<file path="src/rtl/beta_mem_arbiter.sv">
// Two-port (instruction/data) arbiter onto a single request/ack memory bus.
// Data requests win over fetches; illegal addresses and ack timeouts fault.
module beta_mem_arbiter #(
  parameter int ADDR_WIDTH = 32,
  parameter int DATA_WIDTH = 32,
  parameter int MEM_BYTES  = 65536,
  parameter int TIMEOUT    = 15
) (
  input  logic                  clk,
  input  logic                  rst,
  input  logic [ADDR_WIDTH-1:0] InstructionAddress,
  input  logic                  iReq,
  output logic [DATA_WIDTH-1:0] InstructionData,
  output logic                  instructionReady,
  output logic                  iMemfault,
  input  logic [ADDR_WIDTH-1:0] DataAddress,
  input  logic [DATA_WIDTH-1:0] DataWrite,
  input  logic                  ReadEnable,
  input  logic                  WriteEnable,
  output logic [DATA_WIDTH-1:0] DataRead,
  output logic                  dataReady,
  output logic                  dMemfault,
  output logic                  mem_req,
  output logic                  mem_we,
  output logic [ADDR_WIDTH-1:0] mem_addr,
  output logic [DATA_WIDTH-1:0] mem_wdata,
  input  logic                  mem_ack,
  input  logic [DATA_WIDTH-1:0] mem_rdata
);

  typedef enum logic [1:0] {IDLE, BUSY, DONE} state_t;

  localparam logic [ADDR_WIDTH:0] MEM_LIMIT  = (ADDR_WIDTH+1)'(MEM_BYTES);
  localparam logic [7:0]          WAIT_LAST  = 8'(TIMEOUT - 1);

  state_t                state;
  logic                  grantD;
  logic                  faultFlag;
  logic [7:0]            waitCnt;

  logic                  dPending;
  logic                  anyReq;
  logic                  isStore;
  logic                  reqLegal;
  logic [ADDR_WIDTH-1:0] reqAddr;

  function automatic logic addrLegal(input logic [ADDR_WIDTH-1:0] addr);
    return (addr[1:0] == 2'b00) && ({1'b0, addr} < MEM_LIMIT);
  endfunction

  always_comb begin
    dPending = ReadEnable | WriteEnable;
    anyReq   = dPending | iReq;
    isStore  = WriteEnable;
    reqAddr  = dPending ? DataAddress : InstructionAddress;
    reqLegal = addrLegal(reqAddr);
  end

  always_ff @(posedge clk or posedge rst) begin
    if (rst) begin
      state            <= IDLE;
      grantD           <= 1'b0;
      faultFlag        <= 1'b0;
      waitCnt          <= '0;
      mem_req          <= 1'b0;
      mem_we           <= 1'b0;
      mem_addr         <= '0;
      mem_wdata        <= '0;
      InstructionData  <= '0;
      DataRead         <= '0;
      instructionReady <= 1'b0;
      dataReady        <= 1'b0;
      iMemfault        <= 1'b0;
      dMemfault        <= 1'b0;
    end else begin
      instructionReady <= 1'b0;
      dataReady        <= 1'b0;
      iMemfault        <= 1'b0;
      dMemfault        <= 1'b0;
      case (state)
        IDLE: begin
          if (anyReq) begin
            grantD  <= dPending;
            waitCnt <= '0;
            if (!reqLegal) begin
              // Illegal address never reaches the memory bus.
              faultFlag        <= 1'b1;
              state            <= DONE;
              instructionReady <= !dPending;
              iMemfault        <= !dPending;
              dataReady        <= dPending;
              dMemfault        <= dPending;
            end else begin
              faultFlag <= 1'b0;
              state     <= BUSY;
              mem_req   <= 1'b1;
              mem_we    <= dPending && isStore;
              mem_addr  <= reqAddr;
              if (dPending && isStore) mem_wdata <= DataWrite;
            end
          end
        end
        BUSY: begin
          // Ack takes priority so an ack on the last allowed cycle is not a fault.
          if (mem_ack) begin
            mem_req   <= 1'b0;
            mem_we    <= 1'b0;
            faultFlag <= 1'b0;
            state     <= DONE;
            if (grantD) begin
              dataReady <= 1'b1;
              if (!mem_we) DataRead <= mem_rdata;
            end else begin
              instructionReady <= 1'b1;
              InstructionData  <= mem_rdata;
            end
          end else if (waitCnt == WAIT_LAST) begin
            mem_req          <= 1'b0;
            mem_we           <= 1'b0;
            faultFlag        <= 1'b1;
            state            <= DONE;
            instructionReady <= !grantD;
            iMemfault        <= !grantD;
            dataReady        <= grantD;
            dMemfault        <= grantD;
          end else begin
            waitCnt <= waitCnt + 8'd1;
          end
        end
        DONE: begin
          waitCnt <= '0;
          state   <= IDLE;
        end
        default: state <= IDLE;
      endcase
    end
  end

endmodule

</file>
<file path="config.mk">
export PLATFORM = ihp-sg13g2
export DESIGN_NAME = beta_mem_arbiter
export DESIGN_NICKNAME = d
export VERILOG_FILES = /design/src/rtl/beta_mem_arbiter.sv
export SDC_FILE = /design/constraint.sdc
export NUM_CORES = 1
export LEC_CHECK = 0
export ABC_AREA = 1
export BUFFER_PORTS_ARGS = -buffer_cell sg13g2_buf_4
export CORE_MARGIN = 20
export CORE_UTILIZATION = 49
export DETAILED_ROUTE_END_ITERATION = 6
export HOLD_SLACK_MARGIN = 0.02
export PLACE_DENSITY = 0.87
export SYNTH_ARGS = -nofsm -noshare
export SYNTH_HDL_FRONTEND = slang
export SYNTH_SLANG_ARGS = --single-unit
</file>
<file path="constraint.sdc">
create_clock -name clk -period 11.4 [get_ports clk]
set_input_delay 2.85 -clock clk [delete_from_list [all_inputs] [get_ports clk]]
set_output_delay 2.85 -clock clk [all_outputs]
set_load 0.05 [all_outputs]
</file>
# --- Word-level counts from Yosys, hierarchy flattened ---
# Cells that the tools add are included.
op_classes:
  magnitude_cmp: 1
  n_reduce_logical: 16
  n_addsub: 1
  eq_ne: 8
  muxes: 34
  bitwise_logic: 4
op_table:
  columns: ["operator", "count"]
  rows:
  - ["less-than comparator 32 x 17 -> 1 bit, second input constant", 1]
  - ["two-way mux 32 bit", 1]
  - ["two-way mux 8 bit", 3]
  - ["case mux 8 bit (3 select lines)", 1]
  - ["two-way mux 1 bit", 18]
  - ["AND reduction 4 bit", 4]
  - ["case mux 1 bit (2 select lines)", 6]
  - ["adder 8 x 1 -> 8 bit, second input constant", 1]
  - ["equality test 8 x 4 -> 1 bit, second input constant", 1]
  - ["two-way mux 2 bit", 4]
  - ["inequality test 2 bit, second input constant", 4]
  - ["AND reduction 3 bit", 2]
  - ["logical NOT 2 bit", 2]
  - ["case mux 2 bit (2 select lines)", 1]
  - ["AND reduction 2 bit", 2]
  - ["inequality test 3 bit, second input constant", 1]
  - ["nonzero test 3 bit", 1]
  - ["equality test 2 x 1 -> 1 bit, second input constant", 1]
  - ["equality test 2 bit, second input constant", 1]
  - ["logical AND 1 bit", 2]
  - ["logical NOT 1 bit", 2]
  - ["inverter 1 bit", 2]
  - ["bitwise OR 1 bit", 2]
  - ["nonzero test 2 bit", 1]
word_totals:
  regBits: 145
  in_bits: 134
  out_inout_bits: 134

# --- Longest topological paths before layout ---
# Gate-level depths: netlist of the first run.
logic_depth:
  ltp_word: 7
  depth_mapped: 14
  ltp_nobuf: 12

# --- Worst setup path before layout of the first run ---
# OpenSTA, ideal clock, no wires.
synth_path:
  kind: "input port to flip-flop"
  start: "in WriteEnable"
  end: "reg mem_addr[2]"
  setup_time_ns: 0.122
  t_arrival_ns: 3.906
  slack_ns: 7.372
  required_ns: 11.278
  cell_stages: 14
  n_path_buf: 4
  cell_sequence: "buf_16 nor2_2 buf_8 nand2b_2 o21ai_1 nand2_2 nor2_2 nor2b_2 nand2_2 nor2_2 buf_8 buf_8 nor2_1 a21oi_2"
synth_via:
  elab_chain_cells: 5
  elab_cells_between_ends: 7
  classes_between: "order compare (1); mux (1); bitwise (2); reduce/logical (3)"
synth_rtl:
  columns: ["element", "line_no", "source"]
  rows:
  - ["start, declared", "19", "input logic WriteEnable,"]
  - ["bitwise OR 1 bit (*)", "52", "dPending = ReadEnable | WriteEnable;"]
  - ["two-way mux 32 bit", "55", "reqAddr = dPending ? DataAddress : InstructionAddress;"]
  - ["less-than comparator 32 x 17 -> 1 bit or logical NOT 2 bit (tied branches)", "48", "return (addr[1:0] == 2'b00) && ({1'b0, addr} < MEM_LIMIT);"]
  - ["logical AND 1 bit", "48", null]
  - ["AND reduction 3 bit (no line)", null, null]
  - ["end signal, assigned", "98", "mem_addr <= reqAddr;"]
  - ["end, declared", "25", "output logic [ADDR_WIDTH-1:0] mem_addr,"]
# Mark *: on every way between the ends. The rest lies on a longest branch, timed or not.
# A chain may end at the register's enable or synchronous reset.

# --- Worst setup path after layout of the first run ---
layout_path:
  start: "in WriteEnable"
  end: "reg mem_addr[5]"
# Same word-level chain as after synthesis.

==> results of run 1 <==
[worst max-delay path, stage by stage]
cell and delay, ns:
buf_4 0.08, nor2_2 0.06, buf_1 0.11, buf_1 0.12
buf_1 0.13, buf_1 0.13, buf_1 0.15, nand2_1 0.06
o21ai_1 0.05, nor2_1 0.07, nand2_1 0.07, nor2_2 0.08
nand2_2 0.10, nor2_2 0.15, buf_1 0.16, buf_1 0.16
buf_1 0.20, nor2_1 0.09, a21oi_2 0.06
[how the worst min path moves through the flow]
stage | slack [ns] | to | cells after the start
4_1_cts | 0.28 | mem_addr[27] | 1
5_1_grt | 0.28 | mem_addr[19] | 1
6_report | 0.27 | mem_addr[22] | 1
3_5_place_dp | 0.27 | mem_addr[17] | 1
2_1_floorplan | 0.27 | waitCnt[5] | 2
3_3_place_gp | 0.27 | mem_addr[30] | 1
[metal layers]
metal,share of wire (%),vias up,global-route usage [%]
Metal5,0,-,0
Metal3,44,126,16.0
Metal2,54,2531,26.2
Metal1,-,2968,-
Metal4,2.2,0,0
[cell usage after synthesis (all sizes together)]
library cell	number
a21oi	38
nor3	4
nand3	41
buf	39
nand2b	7
nand3b	1
dfrbpq	145
nor4	1
nand4	3
a21o	1
nand2	171
inv	61
nor2b	38
nor2	39
o21ai	82
[flip-flops by register name (all words and copies together) (netlist names), 2 cells and up]
register         count
DataRead            32
InstructionData     32
mem_addr            32
mem_wdata           32
state                2
waitCnt              8
[report_power, final]
| part | switching, mW | internal [mW] |
|---|---|---|
| Combinational | 0.0405 | 0.0371 |
| Clock | 0.182 | 0.419 |
| Sequential | 0.00339 | 0.699 |
[logic make-up after synthesis]
kind of cell	Yosys count	share of synthesized area, %
and+or+nand+nor	305	20.9
DFF	145	60.8
buffers and inverters	100	8.45
AOI/OAI and AO/OA	121	9.81
[per-stage QoR]
step                      hold WS (ns)  util (%)  setup WS (ns)
after floorplan                  0.272         -           5.87
after global placement           0.271      66.2           6.51
after detailed placement         0.271      66.2           6.39
after CTS                        0.280      73.0           6.75
after global routing             0.284      73.0           6.56
final                            0.275      73.0           6.74
[cell type report]
| type | instances | area, sq um | share of cell area [%] |
|---|---|---|---|
| Sequential cell | 145 | 7100 | 41.8 |
| Clock inverter | 15 | 81.6 | 0.480 |
| Multi-Input combinational cell | 426 | 3590 | 21.1 |
| Timing Repair Buffer | 338 | 4390 | 25.8 |
| Clock buffer | 49 | 1500 | 8.85 |
| Inverter | 61 | 332 | 1.95 |
==> flow_summary.toml, run 1 <==
[cts]
clock_latency_ns = 0.37
hold_buffers = 0
postCtsSetupRepairBufs = 0
h-tree-depth = 5
cts_tree = "built"
clock-sinks = 145
cts_made_buffers = 49
postCtsResizedCells = 0
clk_pin_slew_ns = 0.02
cts_buffer_depth = 3
cts_root_buf = "buf_8"

[timing]
max_freq_ghz = 0.215
clock_skew_ns = 0.00654
fin_crit_sh_pct = 40.9
slew_violations = 0
finalHoldViolCount = 0
max_slew.worst_pin.slew_ns = 0.366
setup_viol = 0
drv_fanout = 1
relSlewSlack_pct = 85.4
final.setup.tns_ns = 0
rsz0062_at_grt = "no"
finalCriticalPeriod_ns = 4.66

[outcome]
status = "finished, violations left"
violations = "max-fanout violations"

[floorplanning]
rows = 40
core_area_sq_um = 23300
start_util_pct = 50.1
io-pin-count = 268
dieHeight_um = 194
die_area_sq_um = 37800
tap-cell-count = 0
die_w_um = 194

[detailed_routing]
dr.pass1.iters = 4
via_count = 5625
metal2_length_mm = 15.7
wire_per_inst_um = 28.2
drt_iter0_markers = 305
drc = 0
avgViaCountPerCell = 5.44
wl_metal3_mm = 12.8
wl_metal4_um = 631
drt-total-wl_mm = 29.2
antenna_left = 0

[synth]
syn_nets = 805
postSynthAreaPerCell_sq_um = 17.4
synth_area_sq_um = 11700
ys_ff_latch = 145
syn_inst = 671
synth-seq-area-share_pct = 60.8
synth.top_cell.area_share_pct = 60.8
synth.distinct_cells = 24
ys_warn_count = 1
synth.area.top_cells = "dfrbpq_1 (61%), nand2_1 (10%), o21ai_1 (6.4%)"
synth_top_cell_by_area = "dfrbpq_1"

[critical_path]
end_kind = "flop"
cp_max_fo = 8
crit_start = "WriteEnable"
cp-start-kind = "input port"
reg2reg_depth = 9
rr_startpoint = "state[0]"
cp-endpoint = "mem_addr[5]"
r2r_setup_slack_ns = 9.34
r2r_end = "InstructionData[23]"
worstSetupPathType = "in2reg"
cp.required_ns = 11.64
worstPathArrival_ns = 4.90

[place]
port_buffers = 267
gp_congestion = 0.596
place_area_sq_um = 15400
dp_cells = 970
hpwl_mm = 22.3

[min_path]
hp-start = "mem_addr[22]"
hp-class = "reg2reg"

[finish]
nets = 1155
final_cell_mix = "buf_4 (267), nand2_1 (168), dfrbpq_1 (145)"
layout.cells.non_filler = 1034
drive_gt1_share_pct = 32.4
area_delta_synth_final_pct = 45.6
final_common_cell = "buf_4"
fillers = 985
n_antenna_cell = 0
stdcell_area_sq_um = 17000

[global_route]
grt_pass1_vias = 5794
grt_overflow_total = 0
grt_max_degree = 17
antenna_found_initial = 0
grt_pass1_wl_mm = 43.0
grtUsageTotal_pct = 10.3

[power]
vdd_drop_max_mv = 0.948
p_per_area_nw_per_um2 = 81.3
p_leak_nw = 559
p_total_mw = 1.38

[flow_run]
maxCapViolations = 0
Note: power is estimated with default switching activity, not from simulation.
==> run 2, diff against run 1 <==
- CORE_UTILIZATION: 49 -> 45
- PLACE_DENSITY: 0.87 -> 0.85
- clock period: 11.4 -> 3.9 ns (I/O delays scaled with it)
==> flow_summary.toml, run 2 (same netlist as run 1, synthesis figures left out) <==
[floorplanning]
io-pin-count = 268
die_area_sq_um = 40400
tap-cell-count = 0
rows = 41
core_area_sq_um = 24900
die_w_um = 201
dieHeight_um = 201
start_util_pct = 46.9

[detailed_routing]
drt-total-wl_mm = 28.6
metal2_length_mm = 14.7
wire_per_inst_um = 27.7
drt_iter0_markers = 237
wl_metal3_mm = 13.5
antenna_left = 0
via_count = 5592
avgViaCountPerCell = 5.40
dr.pass1.iters = 5
wl_metal4_um = 489
drc = 0

[timing]
fin_crit_sh_pct = 68.0
final.setup.tns_ns = 0
relSlewSlack_pct = 86.8
holdWs_ns = 0.276
max_freq_ghz = 0.377
clock_skew_ns = 0.0135
rsz0062_at_grt = "no"
max_slew.worst_pin.slew_ns = 0.330
setup_viol = 0
drv_fanout = 1
finalHoldViolCount = 0
finalCriticalPeriod_ns = 2.65
slew_violations = 0

[critical_path]
reg2reg_depth = 11
crit_start = "ReadEnable"
r2r_end = "DataRead[22]"
worstSetupPathType = "in2reg"
r2r_setup_slack_ns = 2.07
rr_startpoint = "state[0]"
cp_max_fo = 8
worstPathArrival_ns = 2.89
cp-start-kind = "input port"
cp.required_ns = 4.14
end_kind = "flop"

[global_route]
grt_pass1_vias = 5933
grt_overflow_total = 0
grt_max_degree = 17
grt_pass1_wl_mm = 42.6
grtUsageTotal_pct = 9.37
antenna_found_initial = 0

[cts]
postCtsResizedCells = 0
clk_pin_slew_ns = 0.02
clock-sinks = 145
cts_buffer_depth = 3
cts_root_buf = "buf_8"
hold_buffers = 0
postCtsSetupRepairBufs = 0
clock_latency_ns = 0.38
cts_tree = "built"
h-tree-depth = 5
cts_made_buffers = 49

[finish]
final_cell_mix = "buf_4 (267), nand2_1 (168), dfrbpq_1 (145)"
drive_gt1_share_pct = 32.5
fillers = 1120
nets = 1156
final_common_cell = "buf_4"
area_delta_synth_final_pct = 45.7
utilization_pct = 68.2
n_antenna_cell = 0

[place]
port_buffers = 267
gp_congestion = 0.605
hpwl_mm = 22.4

[power]
p_leak_nw = 660
vdd_drop_max_mv = 2.49
p_per_area_nw_per_um2 = 237

[outcome]
violations = "max-fanout violations"
status = "finished, violations left"

[min_path]
hp-class = "reg2reg"
whs_endpoint = "mem_addr[31]"
min_path_cells = 1
hp-start = "mem_addr[31]"

[flow_run]
maxCapViolations = 0
run 2: cell types whose count changed in the layout (fill, tap and decap cells not counted), sizes merged:
| cell | delta |
|---|---|
| buf | +1 |
run 2: per-stage QoR:
step / cell area (sq um) / power, mW / std cells / setup WS [ns]
after floorplan: 11700 / 2.19 / 671 / 0.244
after global placement: 15400 / 2.29 / 971 / 0.958
after detailed placement: 15400 / 2.29 / 971 / 0.862
after CTS: 17000 / 4.05 / 1035 / 1.23
after global routing: 17000 / 4.15 / 1035 / 1.03
final: 17000 / 4.04 / 1035 / 1.25
run 2: how the worst max path moves through the flow:
stage / to / slack [ns] / cells after the start
after floorplan: DataRead[0] / 0.24 / 1
after global placement: mem_wdata[17] / 0.96 / 15
after detailed placement: mem_wdata[13] / 0.86 / 15
after CTS: mem_wdata[13] / 1.23 / 15
after global routing: mem_wdata[13] / 1.03 / 15
final: mem_wdata[13] / 1.25 / 15
run 2: report_power, final:
part	internal (mW)	total (mW)	switching [mW]
clock	1.23	1.76	0.532
combinational	0.108	0.226	0.118
sequential	2.04	2.05	0.00911
total	3.38	4.04	0.659
run 2: layout make-up:
cell class	count	area [sq um]	area share, %
clock inverter	15	81.6	0.480
timing repair buffer	339	4400	25.9
multi-input combinational	426	3590	21.1
clock buffer	49	1500	8.84
inverter	61	332	1.95
sequential	145	7100	41.8
run 2: per-layer routing:
layer | vias up | global-route usage [%] | share of wire (%)
Metal4 | 0 | 0.155 | 1.7
Metal2 | 2542 | 22.3 | 51
Metal3 | 77 | 15.8 | 47
Metal1 | 2973 | - | -
Metal5 | - | 0 | 0
run 2: worst max-delay path, cell delays in order:
cell	delay, ns
buf_4	0.06
nor2_2	0.11
buf_1	0.14
buf_1	0.17
buf_1	0.18
o21ai_1	0.08
nor2_1	0.07
nand2_1	0.07
nor2_2	0.09
nand4_1	0.31
buf_1	0.18
buf_1	0.16
buf_1	0.17
nand2_1	0.07
nand2_1	0.06
==> run 3, diff against run 2 <==
- CORE_UTILIZATION: 45 -> 49
- PLACE_DENSITY: 0.85 -> 0.87
- clock period: 3.9 -> 2.5 ns (I/O delays scaled with it)
==> flow_summary.toml, run 3 (same netlist as run 1, synthesis figures left out) <==
[outcome]
status = "finished, violations left"
violations = "max-fanout violations"

[power]
p_sw_mw = 1.04
share_seq_of_total_power_pct = 50.7
p_int_mw = 5.27
p_per_area_nw_per_um2 = 369
combPwrFrac_pct = 5.6
pwr-share-clk_pct = 43.7
switching_share_pct = 16.4
p_leak_nw = 552
vdd_drop_max_mv = 12.4

[floorplanning]
die_area_sq_um = 37800
tap-cell-count = 0
dieHeight_um = 194
rows = 40
die_w_um = 194
start_util_pct = 50.1
io-pin-count = 268
core_area_sq_um = 23300

[timing]
slew_violations = 0
clock_skew_ns = 0.0199
max_freq_ghz = 0.525
fin_crit_sh_pct = 76.2
rsz0062_at_grt = "no"
relSlewSlack_pct = 83.0
final.setup.tns_ns = 0
finalCriticalPeriod_ns = 1.91
max_slew.worst_pin.slew_ns = 0.426
setup_viol = 0
drv_fanout = 1
finalHoldViolCount = 0

[critical_path]
cp_max_fo = 8
end_kind = "flop"
cp-start-kind = "input port"
cp.required_ns = 2.75
worstSetupPathType = "in2reg"
worstPathArrival_ns = 2.15

[place]
hpwl_mm = 23.0
gp_congestion = 0.592
place_area_sq_um = 15500
port_buffers = 267

[detailed_routing]
dr.pass1.iters = 4
drt_iter0_markers = 369
antenna_left = 0
wire_per_inst_um = 28.9
drc = 0
avgViaCountPerCell = 5.56
via_count = 5824
drt-total-wl_mm = 30.3

[finish]
final_common_cell = "buf_4"
utilization_pct = 73.4
nets = 1168
stdcell_area_sq_um = 17100
n_antenna_cell = 0
final_cell_mix = "buf_4 (267), nand2_1 (168), dfrbpq_1 (145)"
drive_gt1_share_pct = 32.6
area_delta_synth_final_pct = 46.5

[global_route]
antenna_found_initial = 0
grtUsageTotal_pct = 10.7
grt_pass1_wl_mm = 44.7
grt_max_degree = 17
grt_overflow_total = 0
grt_pass1_vias = 5978

[cts]
hold_buffers = 0
clock-sinks = 145
clock_latency_ns = 0.38
cts_root_buf = "buf_8"
postCtsResizedCells = 0
clk_pin_slew_ns = 0.02
cts_buffer_depth = 3
cts_made_buffers = 49
cts_tree = "built"
postCtsSetupRepairBufs = 0
h-tree-depth = 5

[min_path]
hp-class = "reg2reg"

[flow_run]
maxCapViolations = 0
## run 3: changes by cell type in the layout (fill, tap and decap cells not counted)
cell   before  now
inv_2       0    1
buf_2       1    5
buf_1      71   79
inv_1      76   75
## run 3: path summary, 6_finish.rpt
kind	from	to	slack, ns	cells after the start
setup reg to reg	state[0]	DataRead[19]	0.85	8
setup / recovery	ReadEnable	mem_wdata[28]	0.59	15
min in group asynchronous	rst	mem_wdata[18]	0.68	3
hold reg to reg	mem_addr[29]	mem_addr[29]	0.28	1
hold / removal	mem_addr[29]	mem_addr[29]	0.28	1
max in group asynchronous	rst	mem_wdata[14]	1.28	5
## run 3: critical path, stage by stage
cell	delay [ns]
buf_4	0.06
nor2_2	0.11
buf_1	0.20
nand2b_2	0.07
o21ai_1	0.06
nand2_2	0.07
nor2_2	0.05
nor2b_2	0.12
nand2_2	0.11
nor2_2	0.17
buf_2	0.13
buf_1	0.16
buf_1	0.11
nand3_1	0.07
nand2_1	0.05
## run 3: area by class of cell
class,instances,area [sq um]
sequential,145,7100
timing repair buffer,351,4490
inverter,61,334
clock buffer,49,1500
multi-input combinational,426,3590
clock inverter,15,81.6
fill,982,6190
## run 3: layer usage
layer	track usage [%]	up-vias	wire (um)
Metal1	-	3006	-
Metal2	27.5	2676	16300
Metal3	16.3	142	13200
Metal4	0.131	0	745
Metal5	0	-	0
## run 3: power by group through the flow
stage / logic, mW / clock network, mW / registers [mW]
after floorplan: 0.134 / 0 / 3.27
after global placement: 0.347 / 0 / 3.23
after detailed placement: 0.351 / 0 / 3.23
after CTS: 0.356 / 2.76 / 3.20
after global routing: 0.384 / 2.87 / 3.20
final: 0.354 / 2.75 / 3.20
## run 3: metrics by stage
stage                     instances  total power [mW]  hold WS (ns)  worst slack (ns)
after floorplan                 671              3.40         0.272             0.405
after global placement          981              3.57         0.271             0.388
after detailed placement        983              3.58         0.270             0.215
after CTS                      1047              6.32         0.281             0.609
after global routing           1047              6.46         0.293             0.438
final                          1047              6.31         0.278             0.594
